===== src/rtl/multicycle_control_unit.sv =====
// Multicycle MIPS controller: steps each instruction through fetch, decode,
// execute, memory and writeback, driving the shared ALU/memory datapath strobes.
module multicycle_control_unit #(
  parameter bit MEM_WAIT = 1'b1,
  parameter bit EXT_OPS  = 1'b1
) (
  input  logic       clk,
  input  logic       reset,
  input  logic [5:0] op,
  input  logic [5:0] funct,
  input  logic       zero,
  input  logic       mem_ready,
  output logic       pc_en,
  output logic       IRWrite,
  output logic       IorD,
  output logic       MemWrite,
  output logic       RegWrite,
  output logic       RegDst,
  output logic       MemtoReg,
  output logic       alu_src_a,
  output logic [1:0] alu_src_b,
  output logic [2:0] alu_control,
  output logic       imm_zext,
  output logic [1:0] pc_src,
  output logic       illegal_op,
  output logic [3:0] state
);

  typedef enum logic [3:0] {
    S_FETCH   = 4'd0,
    S_DECODE  = 4'd1,
    S_MEMADR  = 4'd2,
    S_MEMRD   = 4'd3,
    S_MEMWB   = 4'd4,
    S_MEMWR   = 4'd5,
    S_RTYPEEX = 4'd6,
    S_ALUWB   = 4'd7,
    S_BRANCH  = 4'd8,
    S_IMMEX   = 4'd9,
    S_IMMWB   = 4'd10,
    S_JUMP    = 4'd11
  } state_t;

  localparam logic [5:0] OP_RTYPE = 6'b000000;
  localparam logic [5:0] OP_J     = 6'b000010;
  localparam logic [5:0] OP_BEQ   = 6'b000100;
  localparam logic [5:0] OP_BNE   = 6'b000101;
  localparam logic [5:0] OP_ADDI  = 6'b001000;
  localparam logic [5:0] OP_SLTI  = 6'b001010;
  localparam logic [5:0] OP_ANDI  = 6'b001100;
  localparam logic [5:0] OP_ORI   = 6'b001101;
  localparam logic [5:0] OP_LW    = 6'b100011;
  localparam logic [5:0] OP_SW    = 6'b101011;

  localparam logic [5:0] F_ADD = 6'b100000;
  localparam logic [5:0] F_SUB = 6'b100010;
  localparam logic [5:0] F_AND = 6'b100100;
  localparam logic [5:0] F_OR  = 6'b100101;
  localparam logic [5:0] F_SLT = 6'b101010;

  localparam logic [2:0] ALU_ADD = 3'b010;
  localparam logic [2:0] ALU_SUB = 3'b110;
  localparam logic [2:0] ALU_AND = 3'b000;
  localparam logic [2:0] ALU_OR  = 3'b001;
  localparam logic [2:0] ALU_SLT = 3'b111;

  state_t     state_reg, state_next;
  state_t     decode_target;
  logic       decode_legal;
  logic       ready;
  logic [2:0] funct_alu;
  logic       funct_legal;
  logic [2:0] imm_alu;
  logic       imm_logical;

  // Without a wait handshake every memory access completes in one cycle.
  assign ready = MEM_WAIT ? mem_ready : 1'b1;
  assign state = state_reg;

  always_comb begin
    funct_alu   = ALU_ADD;
    funct_legal = 1'b1;
    case (funct)
      F_ADD:   funct_alu = ALU_ADD;
      F_SUB:   funct_alu = ALU_SUB;
      F_AND:   funct_alu = ALU_AND;
      F_OR:    funct_alu = ALU_OR;
      F_SLT:   funct_alu = ALU_SLT;
      default: funct_legal = 1'b0;
    endcase
  end

  always_comb begin
    imm_alu     = ALU_ADD;
    imm_logical = 1'b0;
    case (op)
      OP_ANDI: begin imm_alu = ALU_AND; imm_logical = 1'b1; end
      OP_ORI:  begin imm_alu = ALU_OR;  imm_logical = 1'b1; end
      OP_SLTI: imm_alu = ALU_SLT;
      default: imm_alu = ALU_ADD;
    endcase
  end

  always_comb begin
    decode_target = S_FETCH;
    decode_legal  = 1'b1;
    case (op)
      OP_LW, OP_SW: decode_target = S_MEMADR;
      OP_RTYPE: begin
        if (funct_legal) decode_target = S_RTYPEEX;
        else             decode_legal  = 1'b0;
      end
      OP_BEQ:  decode_target = S_BRANCH;
      OP_BNE: begin
        if (EXT_OPS) decode_target = S_BRANCH;
        else         decode_legal  = 1'b0;
      end
      OP_ADDI: decode_target = S_IMMEX;
      OP_ANDI, OP_ORI, OP_SLTI: begin
        if (EXT_OPS) decode_target = S_IMMEX;
        else         decode_legal  = 1'b0;
      end
      OP_J:    decode_target = S_JUMP;
      default: decode_legal  = 1'b0;
    endcase
  end

  always_comb begin
    state_next = S_FETCH;
    case (state_reg)
      S_FETCH:   state_next = ready ? S_DECODE : S_FETCH;
      S_DECODE:  state_next = decode_target;
      S_MEMADR:  state_next = (op == OP_LW) ? S_MEMRD : S_MEMWR;
      S_MEMRD:   state_next = ready ? S_MEMWB : S_MEMRD;
      S_MEMWR:   state_next = ready ? S_FETCH : S_MEMWR;
      S_RTYPEEX: state_next = S_ALUWB;
      S_IMMEX:   state_next = S_IMMWB;
      default:   state_next = S_FETCH;
    endcase
  end

  always_ff @(posedge clk) begin
    if (reset) state_reg <= S_FETCH;
    else       state_reg <= state_next;
  end

  always_comb begin
    pc_en       = 1'b0;
    IRWrite     = 1'b0;
    IorD        = 1'b0;
    MemWrite    = 1'b0;
    RegWrite    = 1'b0;
    RegDst      = 1'b0;
    MemtoReg    = 1'b0;
    alu_src_a   = 1'b0;
    alu_src_b   = 2'b00;
    alu_control = ALU_ADD;
    imm_zext    = 1'b0;
    pc_src      = 2'b00;
    illegal_op  = 1'b0;
    case (state_reg)
      S_FETCH: begin
        alu_src_b = 2'b01;
        IRWrite   = ready;
        pc_en     = ready;
      end
      S_DECODE: begin
        alu_src_b  = 2'b11;
        illegal_op = ~decode_legal;
      end
      S_MEMADR: begin
        alu_src_a = 1'b1;
        alu_src_b = 2'b10;
      end
      S_MEMRD: IorD = 1'b1;
      S_MEMWB: begin
        MemtoReg = 1'b1;
        RegWrite = 1'b1;
      end
      S_MEMWR: begin
        IorD     = 1'b1;
        MemWrite = 1'b1;
      end
      S_RTYPEEX: begin
        alu_src_a   = 1'b1;
        alu_control = funct_alu;
      end
      S_ALUWB: begin
        RegDst   = 1'b1;
        RegWrite = 1'b1;
      end
      S_BRANCH: begin
        alu_src_a   = 1'b1;
        alu_control = ALU_SUB;
        pc_src      = 2'b01;
        pc_en       = (EXT_OPS && op == OP_BNE) ? ~zero : zero;
      end
      S_IMMEX: begin
        alu_src_a   = 1'b1;
        alu_src_b   = 2'b10;
        alu_control = imm_alu;
        imm_zext    = imm_logical;
      end
      S_IMMWB: RegWrite = 1'b1;
      S_JUMP: begin
        pc_src = 2'b10;
        pc_en  = 1'b1;
      end
      default: pc_en = 1'b0;
    endcase
    // No architectural write may land while reset is held.
    if (reset) begin
      pc_en    = 1'b0;
      IRWrite  = 1'b0;
      MemWrite = 1'b0;
      RegWrite = 1'b0;
    end
  end

endmodule


===== config.mk =====
export PLATFORM = ihp-sg13g2
export DESIGN_NAME = multicycle_control_unit
export DESIGN_NICKNAME = d
export VERILOG_FILES = /design/src/rtl/multicycle_control_unit.sv
export SDC_FILE = /design/constraint.sdc
export NUM_CORES = 1
export LEC_CHECK = 0
export BUFFER_PORTS_ARGS = -buffer_cell sg13g2_buf_2
export CAP_MARGIN = 20
export CORE_AREA = 22 22 85 88
export CTS_CLUSTER_SIZE = 8
export DETAILED_ROUTE_END_ITERATION = 10
export DIE_AREA = 0 0 107 110
export HOLD_SLACK_MARGIN = 0.03
export RECOVER_POWER = 25
export REMOVE_ABC_BUFFERS = 1
export SLEW_MARGIN = 20
export SYNTH_ARGS = -nofsm -noshare
export SYNTH_HDL_FRONTEND = slang
export SYNTH_SLANG_ARGS = --single-unit

===== constraint.sdc =====
create_clock -name clk -period 1 [get_ports clk]
set_input_delay 0.05 -clock clk [delete_from_list [all_inputs] [get_ports clk]]
set_output_delay 0.05 -clock clk [all_outputs]
set_load 0.01 [all_outputs]

==> summary.md, run 1 <==
| Metric | Value |
|---|---|
| Power share of the sequential group | 48.1% |
| Max reg flops | 4 |
| Int Pwr | 0.3504 mW |
| Worst setup margin | -0.0006206 ns |
| Drt initial violations | 67 |
| Wire length on Metal4 | 159 um |
| WL per Instance | 22.79 um |
| CTS Buf Count | 3 |
| Combinational fraction of design power | 30.6% |
| Die W | 107 um |
| Drt drc | 0 |
| Io pins | 37 |
| Root Driver | buf_2 |
| Initial antenna violation count | 0 |
| Worst hold path class | input port to flop |
| Via count | 988 |
| Syn_area_per_cell | 11.12 um2 |
| Place WS | 0.01849 ns |
| Die area | 11770 um2 |
| Pins over their fanout limit | 0 |
| CTS max path bufs | 2 |
| Sink Count | 4 |
| Core Box Area | 4041 um2 |
| Setup Crit Path Kind | flop to primary output |
| First-pass GRT wire length | 5817 um |
| Register Area | 203.2 um2 |
| Tightest Pin Transition | 0.2277 ns |
| Post-Place Cells | 158 |
| Share of layout cells above drive strength 1 | 34.88% |
| Clk slew on worst S/H paths | 0.03 ns |
| TritonCTS clock tree | done |
| Seq/Total Area, Yosys | 16.02% |
| Tap cell count | 0 |
| N_diodes | 0 |
| WL Metal3 | 1724 um |
| H-tree depth | 1 |
| Die Ht | 110 um |
| Sw Pwr | 0.1178 mW |
| Failing checks | negative setup slack |
| Worst-Skew Late Latency | 0.14 ns |
| Final Hold Fails | 0 |
| Detail Route Antenna Nets | 0 |
| Clock Power Share | 21.3% |
| Normalized max-slew margin | 90.92% |
| Largest net degree at the start of global routing | 9 |
| Vias in the first global route | 971 |
| Total Nets Final | 190 |
| Worst EP required | 0.95 ns |
| Max Cap Viol | 0 |
| Outcome | finished, violations left |
| Crit path max fanout | 5 |
| Yosys warnings | 1 |
| Starting Density | 30.26% |
| Final setup fails | 1 |
| Hold path depth | 2 |
| Synth cell types | 29 |
| Fmax | 999.4 MHz |
| Final Max Tran Viols | 0 |
| # port buffers | 36 |
| Multi-input logic area | 947.1 um2 |
| Worst vdd ir | 0.002361 V |
| Switching fraction of total power | 25.15% |
| Mapped Area | 1223 um2 |
| Cell Pwr Density | 260.0 nW/um2 |
| Crit path DAT | 0.95 ns |
| Post-DP HPWL | 3219 um |
| Area Overhead vs Synth | 47.33% |
| RSZ-0062 raised after global routing | true |
| Drt total wl | 3920 um |
| Gpl congestion | 0.5340 |
| Total Routing Usage GR | 4.430% |
| Wire length on Metal2 | 2036 um |
| Post-route clock period utilization | 100.1% |
| Drt pass-1 iters | 4 |
| Critical path startpoint category | flop |
| Lkg Pwr | 144.1 nW |
| CP endpoint kind | primary output |
| FP Rows | 17 |
| Flops & latches, synth | 4 |
| Crit path time final | 1.001 ns |
| Fillcell total | 281 |
| GRT Residual Overflow | 0 |
| R2R depth | 6 |
| Finished Layout Cells | 172 |
| Max Clock Skew | 0.001824 ns |
| Synth Instances | 110 |
| Vias/cell | 5.744 |
-- through the flow --
step | hold WS [ns] | area [um2] | utilization [%] | power (mW) | setup TNS (ns)
floorplan | 0.1081 | 1188 | - | 0.2867 | -0.1432
global placement | 0.2341 | 1618 | 40.05 | 0.3515 | 0
detailed placement | 0.2340 | 1618 | 40.05 | 0.3530 | 0
CTS | 0.08973 | 1689 | 41.81 | 0.4599 | 0
global route | 0.1010 | 1802 | 44.59 | 0.4981 | -0.4134
finish | 0.1012 | 1802 | 44.59 | 0.4684 | -0.0006206
-- area by class of cell --
cell class                 count  area share [%]
multi-input combinational     94           52.57
tie                            4           1.611
inverter                       6           1.913
clock buffer                   3           1.511
timing repair buffer          61           31.12
sequential                     4           11.28
-- worst max-delay path, stage by stage, from the launching register on --
cell and delay, ns:
dfrbpq_2 0.19, nand2b_2 0.14, buf_8 0.10, nor3_2 0.12
and2_2 0.14, nor2_2 0.03, buf_2 0.08
-- Yosys cell counts, drive strengths merged --
library cell,count,area share [%]
a21oi,7,5.2
nand3,4,3.0
or3,1,1.0
and2,5,3.7
nor2,12,7.1
or2,2,1.5
o21ai,10,7.4
dfrbpq,4,16
buf,5,4.6
nor3,13,12
a221oi,3,3.6
inv,6,2.7
tiehi,1,0.59
and3,2,2.1
mux2,1,1.5
nor4,3,2.7
nand2,9,5.6
nand3b,2,2.1
and4,1,1.2
xnor2,2,2.4
nor2b,2,1.5
a22oi,1,0.89
nand4,3,2.7
nand2b,11,9.1
-- cell families after synthesis --
group,share of synthesized area [%]
multiplexers,1.484
XOR/XNOR,2.374
other,0.5935
buffers and inverters,7.270
AND/OR/NAND/NOR,55.19
flip-flops,16.02
AO/OA/AOI/OAI,17.06
-- final timing paths --
kind | startpoint | end | slack, ns
worst max-delay path | state[1] | alu_control[1] | -0.0006
worst min-delay path | reset | state[0] | 0.10
worst max register to register | state[0] | state[1] | 0.04
worst min register to register | state[3] | state[3] | 0.36
-- placed cells by master, fill, tap and decap left out, types with 2 or more instances in the layout --
master,n
a21oi_1,6
a221oi_1,3
and2_1,4
and3_1,2
buf_1,20
buf_2,41
buf_8,3
dfrbpq_2,4
inv_1,5
nand2_1,8
nand2b_1,8
nand2b_2,3
nand3_1,4
nand3b_1,2
nand4_1,3
nor2_1,11
nor2b_1,2
nor3_1,9
nor3_2,4
nor4_1,3
o21ai_1,10
or2_1,2
tiehi,4
xnor2_1,2
-- power groups by stage --
stage          combinational [mW]  sequential (mW)  clock, mW
2_1_floorplan              0.0576            0.229          0
3_3_place_gp                0.125            0.226          0
3_5_place_dp                0.127            0.226          0
4_1_cts                     0.130            0.226      0.105
5_1_grt                     0.157            0.226      0.115
6_report                    0.143            0.225     0.0996
-- layer usage --
metal / vias to the layer above / part of all wire (%) / GRT usage (%)
Metal4: 0 / 4.1 / 0
Metal3: 32 / 44 / 7.261
Metal5: - / 0 / 0
Metal2: 448 / 52 / 10.83
Metal1: 508 / - / -
-- repair_timing --
| action | 4_1_cts | 5_1_grt |
|---|---|---|
| setup buffers | 3 | 8 |
| hold buffers | 0 | 0 |
| resized for setup | 7 | 13 |
| setup endpoints to repair | 7 | 10 |
| cloned | 0 | 0 |
| pin swaps | 3 | 12 |
Power figures use the tool's default switching activity.
==> run 2, diff against run 1 <==
--- a/config.mk
+++ b/config.mk
@@ -5,12 +5,12 @@
 export SDC_FILE = /design/constraint.sdc
 export NUM_CORES = 1
 export LEC_CHECK = 0
-export BUFFER_PORTS_ARGS = -buffer_cell sg13g2_buf_2
 export CAP_MARGIN = 20
 export CORE_AREA = 22 22 85 88
 export CTS_CLUSTER_SIZE = 8
 export DETAILED_ROUTE_END_ITERATION = 10
 export DIE_AREA = 0 0 107 110
+export DONT_BUFFER_PORTS = 1
 export HOLD_SLACK_MARGIN = 0.03
 export RECOVER_POWER = 25
 export REMOVE_ABC_BUFFERS = 1
==> constraint.sdc (replaced) <==
create_clock -name clk -period 1 [get_ports clk]
set_input_delay 0.1 -clock clk [delete_from_list [all_inputs] [get_ports clk]]
set_output_delay 0.1 -clock clk [all_outputs]
set_load 0.01 [all_outputs]
==> run 2 against run 1 <==
The run still ends with negative setup slack unresolved. Worst setup slack got worse by 0.0020 ns. Clock skew increased by 0.0032 ns. First-iteration DRC count increased by 73%. Global-route usage increased by 0.063 points. Via count decreased by 9.8%. Critical path depth decreased by 1. Count of clock-buffer cells in the layout unchanged. Non-clock buffer count decreased by 30. Utilization decreased by 6.8 points. Hold slack improved by 0.025 ns. Critical endpoint is now pc_en.
==> summary.md, run 2 (same netlist as run 1, synthesis figures left out) <==
| Metric | Value |
|---|---|
| Outcome | finished, violations left |
| Failing checks | negative setup slack |
| CTS Buf Count | 3 |
| Core Box Area | 4041 um2 |
| Vias in the first global route | 788 |
| Most common cell after layout, fill and taps aside | buf_1 |
| Design area | 1528 um2 |
| Root Driver | buf_2 |
| FP Rows | 17 |
| Gpl congestion | 0.5285 |
| Crit path time final | 1.003 ns |
| Finished Layout Cells | 142 |
| Detail Route Antenna Nets | 0 |
| Starting Density | 30.26% |
| Worst vdd ir | 0.001239 V |
| R2R Path End | state[1] |
| TritonCTS clock tree | done |
| Die W | 107 um |
| Via count | 891 |
| Worst Min Path Start | mem_ready |
| Total Nets Final | 160 |
| Largest net degree at the start of global routing | 9 |
| Cell Pwr Density | 279.7 nW/um2 |
| Die area | 11770 um2 |
| Final Max Tran Viols | 0 |
| Final Hold Fails | 0 |
| Clk slew on worst S/H paths | 0.04 ns |
| Normalized max-slew margin | 90.28% |
| Max reg flops | 4 |
| Critical path startpoint category | flop |
| Max Cap Viol | 0 |
| Total Routing Usage GR | 4.493% |
| Share of layout cells above drive strength 1 | 23.24% |
| RSZ-0062 raised after global routing | true |
| Worst setup margin | -0.002609 ns |
| WL per Instance | 27.55 um |
| Tightest Pin Transition | 0.2437 ns |
| Drt pass-1 iters | 4 |
| Final setup fails | 1 |
| Area Overhead vs Synth | 24.93% |
| Max Clock Skew | 0.005066 ns |
| Setup Crit Path Kind | flop to primary output |
| Total Power | 0.4273 mW |
| CP endpoint kind | primary output |
| Worst hold path class | input port to flop |
| First-pass GRT wire length | 5688 um |
| GRT Residual Overflow | 0 |
| Most frequent cells in the layout | 18 x buf_1, 13 x buf_2, 11 x nor2_1 |
| Drt drc | 0 |
| Reg2reg start | state[0] |
| Fmax | 997.4 MHz |
| Io pins | 37 |
| Hold path depth | 3 |
| Post-DP HPWL | 3171 um |
| Worst EP required | 0.90 ns |
| Sink Count | 4 |
| Pins over their fanout limit | 0 |
| Crit path max fanout | 5 |
| Drt initial violations | 116 |
| Vias/cell | 6.275 |
| Crit path DAT | 0.90 ns |
| Drt total wl | 3912 um |
| H-tree depth | 1 |
| Tap cell count | 0 |
| # port buffers | 0 |
| CTS max path bufs | 2 |
| Minimum hold slack | 0.1260 ns |
| Post-Place Cells | 126 |
| Lkg Pwr | 160.2 nW |
| Die Ht | 110 um |
| Initial antenna violation count | 0 |
| N_diodes | 0 |
| Hold endpoint | state[0] |
| Worst-Skew Late Latency | 0.14 ns |
| R2R setup slack | 0.02 ns |
| Post-route clock period utilization | 100.3% |
| R2R depth | 7 |
| Place WS | 0.04133 ns |
| Placed instance area | 1328 um2 |
-- run 2: cell types whose count changed in the layout (fill, tap and decap cells not counted), sizes merged --
cell | before | now
dlygate4sd3 | 0 | 1
buf | 64 | 33
-- run 2: how the worst max path moves through the flow --
| stage | depth (start not counted) | endpoint | from |
|---|---|---|---|
| 2_1_floorplan | 5 | state[1] | state[1] |
| 3_3_place_gp | 5 | pc_en | state[3] |
| 3_5_place_dp | 5 | pc_en | state[3] |
| 4_1_cts | 5 | pc_en | state[0] |
| 5_1_grt | 5 | alu_control[0] | state[0] |
| 6_report | 5 | pc_en | state[0] |
-- run 2: power by group --
part | switching [mW] | internal, mW
Combinational | 0.0542 | 0.0422
Clock | 0.0468 | 0.0586
Sequential | 0.00288 | 0.222
Total | 0.104 | 0.323
-- run 2: layout make-up --
cell class	instances	area, um2
inverter	6	34.47
tie	4	29.03
fill	281	2513
multi-input combinational	94	958.0
sequential	4	203.2
clock buffer	3	27.22
timing repair buffer	31	275.8
-- run 2: worst max-delay path, cell delays in order, from the launching register on --
cell	delay (ns)
dfrbpq_2	0.20
inv_1	0.10
nand3b_1	0.14
o21ai_1	0.12
a22oi_1	0.10
nor2_2	0.09
-- run 2: metrics by stage --
step	setup TNS, ns	util, %
2_1_floorplan	-0.1432	-
4_1_cts	0	36.37
6_report	-0.002609	37.81
3_5_place_dp	0	32.87
5_1_grt	-0.3500	37.81
3_3_place_gp	0	32.87
-- run 2: timing repair --
item / in CTS / in global routing
pin swaps: 5 / 6
setup endpoints to repair: 9 / 10
resized for setup: 12 / 7
hold buffers: 1 / 0
setup buffers: 7 / 5
hold endpoints to repair: 2 / 0
-- run 2: layer usage --
| metal | wire length [um] | part of all wire (%) | global-route usage, % |
|---|---|---|---|
| Metal5 | 0 | 0 | 0 |
| Metal4 | 170 | 4.3 | 0 |
| Metal2 | 2109 | 54 | 12.17 |
| Metal3 | 1631 | 42 | 6.433 |
==> run 3, diff against run 2 <==
--- a/config.mk
+++ b/config.mk
@@ -5,6 +5,7 @@
 export SDC_FILE = /design/constraint.sdc
 export NUM_CORES = 1
 export LEC_CHECK = 0
+export ABC_AREA = 1
 export CAP_MARGIN = 20
 export CORE_AREA = 22 22 85 88
 export CTS_CLUSTER_SIZE = 8
@@ -12,7 +13,6 @@
 export DIE_AREA = 0 0 107 110
 export DONT_BUFFER_PORTS = 1
 export HOLD_SLACK_MARGIN = 0.03
-export RECOVER_POWER = 25
 export REMOVE_ABC_BUFFERS = 1
 export SLEW_MARGIN = 20
 export SYNTH_ARGS = -nofsm -noshare
==> run 3 against run 2 <==
The flow now finishes without violations. Final cell count shrank 0.70%. First-iteration DRC count shrank 72%. Hold slack lost 0.025 ns. Global-route usage shrank 0.56 points. Largest cell class unchanged.
==> summary.md, run 3 <==
| Metric | Value |
|---|---|
| Outcome | complete, no violations |
| Io pins | 37 |
| Cell Pwr Density | 292.6 nW/um2 |
| Power share of the sequential group | 56.7% |
| Vias in the first global route | 753 |
| Syn_area_per_cell | 9.749 um2 |
| Final Max Tran Viols | 0 |
| Via count | 814 |
| Hold path depth | 2 |
| Most common cell after layout, fill and taps aside | nand2_1 |
| Place WS | 0.02395 ns |
| Drt pass-1 iters | 4 |
| Starting Density | 28.47% |
| Fin util | 33.90% |
| First-pass GRT wire length | 4968 um |
| Total Routing Usage GR | 3.936% |
| WL per Instance | 23.97 um |
| Largest net degree at the start of global routing | 7 |
| Top-count cell post-synth | nor2_1 |
| Drt drc | 0 |
| FP Rows | 17 |
| Area Overhead vs Synth | 19.08% |
| Synth Instances | 118 |
| Clock Power Share | 25.1% |
| Detail Route Antenna Nets | 0 |
| Worst hold path class | input port to flop |
| Setup TNS | 0 ns |
| Normalized max-slew margin | 91.95% |
| Die Ht | 110 um |
| Setup Crit Path Kind | flop to primary output |
| Die W | 107 um |
| Crit path time final | 0.9841 ns |
| Switching fraction of total power | 23.08% |
| Pins over their fanout limit | 0 |
| Tightest Pin Transition | 0.2019 ns |
| Drt initial violations | 32 |
| Crit path DAT | 0.88 ns |
| Worst EP required | 0.90 ns |
| Clk slew on worst S/H paths | 0.04 ns |
| Area share of the largest cell type after synthesis | 17.04% |
| Most frequent cells in the layout | 19 x nand2_1, 18 x nor2_1, 15 x buf_1 |
| TritonCTS clock tree | done |
| Gpl congestion | 0.5349 |
| Lkg Pwr | 169.2 nW |
| Initial antenna violation count | 0 |
| Worst setup margin | 0.01591 ns |
| Drt total wl | 3380 um |
| Worst vdd ir | 0.003272 V |
| Max reg flops | 4 |
| Flops & latches, synth | 4 |
| Critical path startpoint category | flop |
| Root Driver | buf_2 |
| R2R depth | 8 |
| Synth cell types | 22 |
| N_diodes | 0 |
| Combinational fraction of design power | 18.3% |
| # port buffers | 0 |
| Tap cell count | 0 |
| Mapped Area | 1150 um2 |
| RSZ-0062 raised after global routing | true |
| Total Nets Final | 159 |
| Vias/cell | 5.773 |
| Post-DP HPWL | 2881 um |
| Top cells by area, synth | dfrbpq_1 17%, nor2_1 15%, nand2_1 13% |
| Final Hold Fails | 0 |
| Area leader, netlist | dfrbpq_1 |
| Ys flop type | dfrbpq_1 |
| Hold buffers post-CTS | 0 |
| Fillcell total | 291 |
| Sink Count | 4 |
| GRT Residual Overflow | 0 |
| Worst-Skew Late Latency | 0.14 ns |
| CTS Buf Count | 3 |
| Die area | 11770 um2 |
| CP endpoint kind | primary output |
| H-tree depth | 1 |
| Int Pwr | 0.3081 mW |
| Share of layout cells above drive strength 1 | 25.53% |
| Seq/Total Area, Yosys | 17.04% |
| Final setup fails | 0 |
| Fmax | 1016 MHz |
| Post-route clock period utilization | 98.41% |
| CTS max path bufs | 2 |
| Max Clock Skew | 0.007673 ns |
| Crit path max fanout | 5 |
| Most frequent cells after synthesis | 24 x nor2_1, 21 x nand2_1, 13 x inv_1, 13 x nand3_1, 8 x a21oi_1 |
| Yosys warnings | 1 |
| Sw Pwr | 0.09251 mW |
| Core Box Area | 4041 um2 |
| Max Cap Viol | 0 |
-- run 3: cell type report --
class	count	area (um2)	area share (%)
multi-input cells	95	867.3	63.31
repair buffers	17	127.0	9.272
inverters	18	116.1	8.477
flip-flops and latches	4	203.2	14.83
tie cells	4	29.03	2.119
clock buffers	3	27.22	1.987
-- run 3: worst paths after layout --
check | endpoint | slack (ns) | startpoint
setup / recovery | alu_src_a | 0.02 | state[2]
hold / removal | state[2] | 0.10 | reset
setup reg to reg | state[3] | 0.02 | state[3]
hold reg to reg | state[3] | 0.43 | state[3]
-- run 3: what timing repair did --
item | CTS | global route
gates resized for setup | 8 | 9
hold endpoints to repair | 0 | 0
setup buffers | 4 | 4
endpoints found under the setup margin | 5 | 11
pin swaps | 2 | 4
-- run 3: power groups by stage --
stage | sequential (mW) | clock, mW | combinational, mW
after floorplan | 0.227 | 0 | 0.0519
final | 0.227 | 0.100 | 0.0732
after detailed placement | 0.227 | 0 | 0.0673
after global routing | 0.227 | 0.104 | 0.0819
after global placement | 0.227 | 0 | 0.0657
after CTS | 0.226 | 0.0990 | 0.0705
-- run 3: metal layers --
layer / vias to the layer above / track usage [%] / routed length (um) / share of wire [%]
Metal1: 420 / - / - / -
Metal4: 0 / 0 / 84 / 2.5
Metal5: - / 0 / 0 / 0
Metal2: 375 / 10.62 / 1833 / 54
Metal3: 19 / 5.669 / 1462 / 43
-- run 3: kinds of logic (layout without fill, tap and decap cells) --
| group | count (synthesis) | after routing | synth area share (%) |
|---|---|---|---|
| DFF | 4 | 4 | 17.04 |
| other | 1 | 4 | 0.6309 |
| buffers and inverters | 18 | 38 | 9.937 |
| AOI/OAI and AO/OA | 11 | 11 | 9.303 |
| and+or+nand+nor | 84 | 84 | 63.09 |
-- run 3: through the flow --
stage	power, mW	instance area (um2)	hold WS, ns	std cells
3_5_place_dp	0.2944	1237	0.2471	130
3_3_place_gp	0.2924	1237	0.2457	130
2_1_floorplan	0.2792	1172	0.2316	121
5_1_grt	0.4137	1370	0.1063	141
4_1_cts	0.3959	1315	0.1023	137
6_report	0.4008	1370	0.1008	141
-- run 3: critical path, cell delays in order (launching register included) --
cell      delay (ns)
dfrbpq_2        0.21
nor2_2          0.11
nand3_1         0.19
buf_2           0.14
nand3_1         0.08
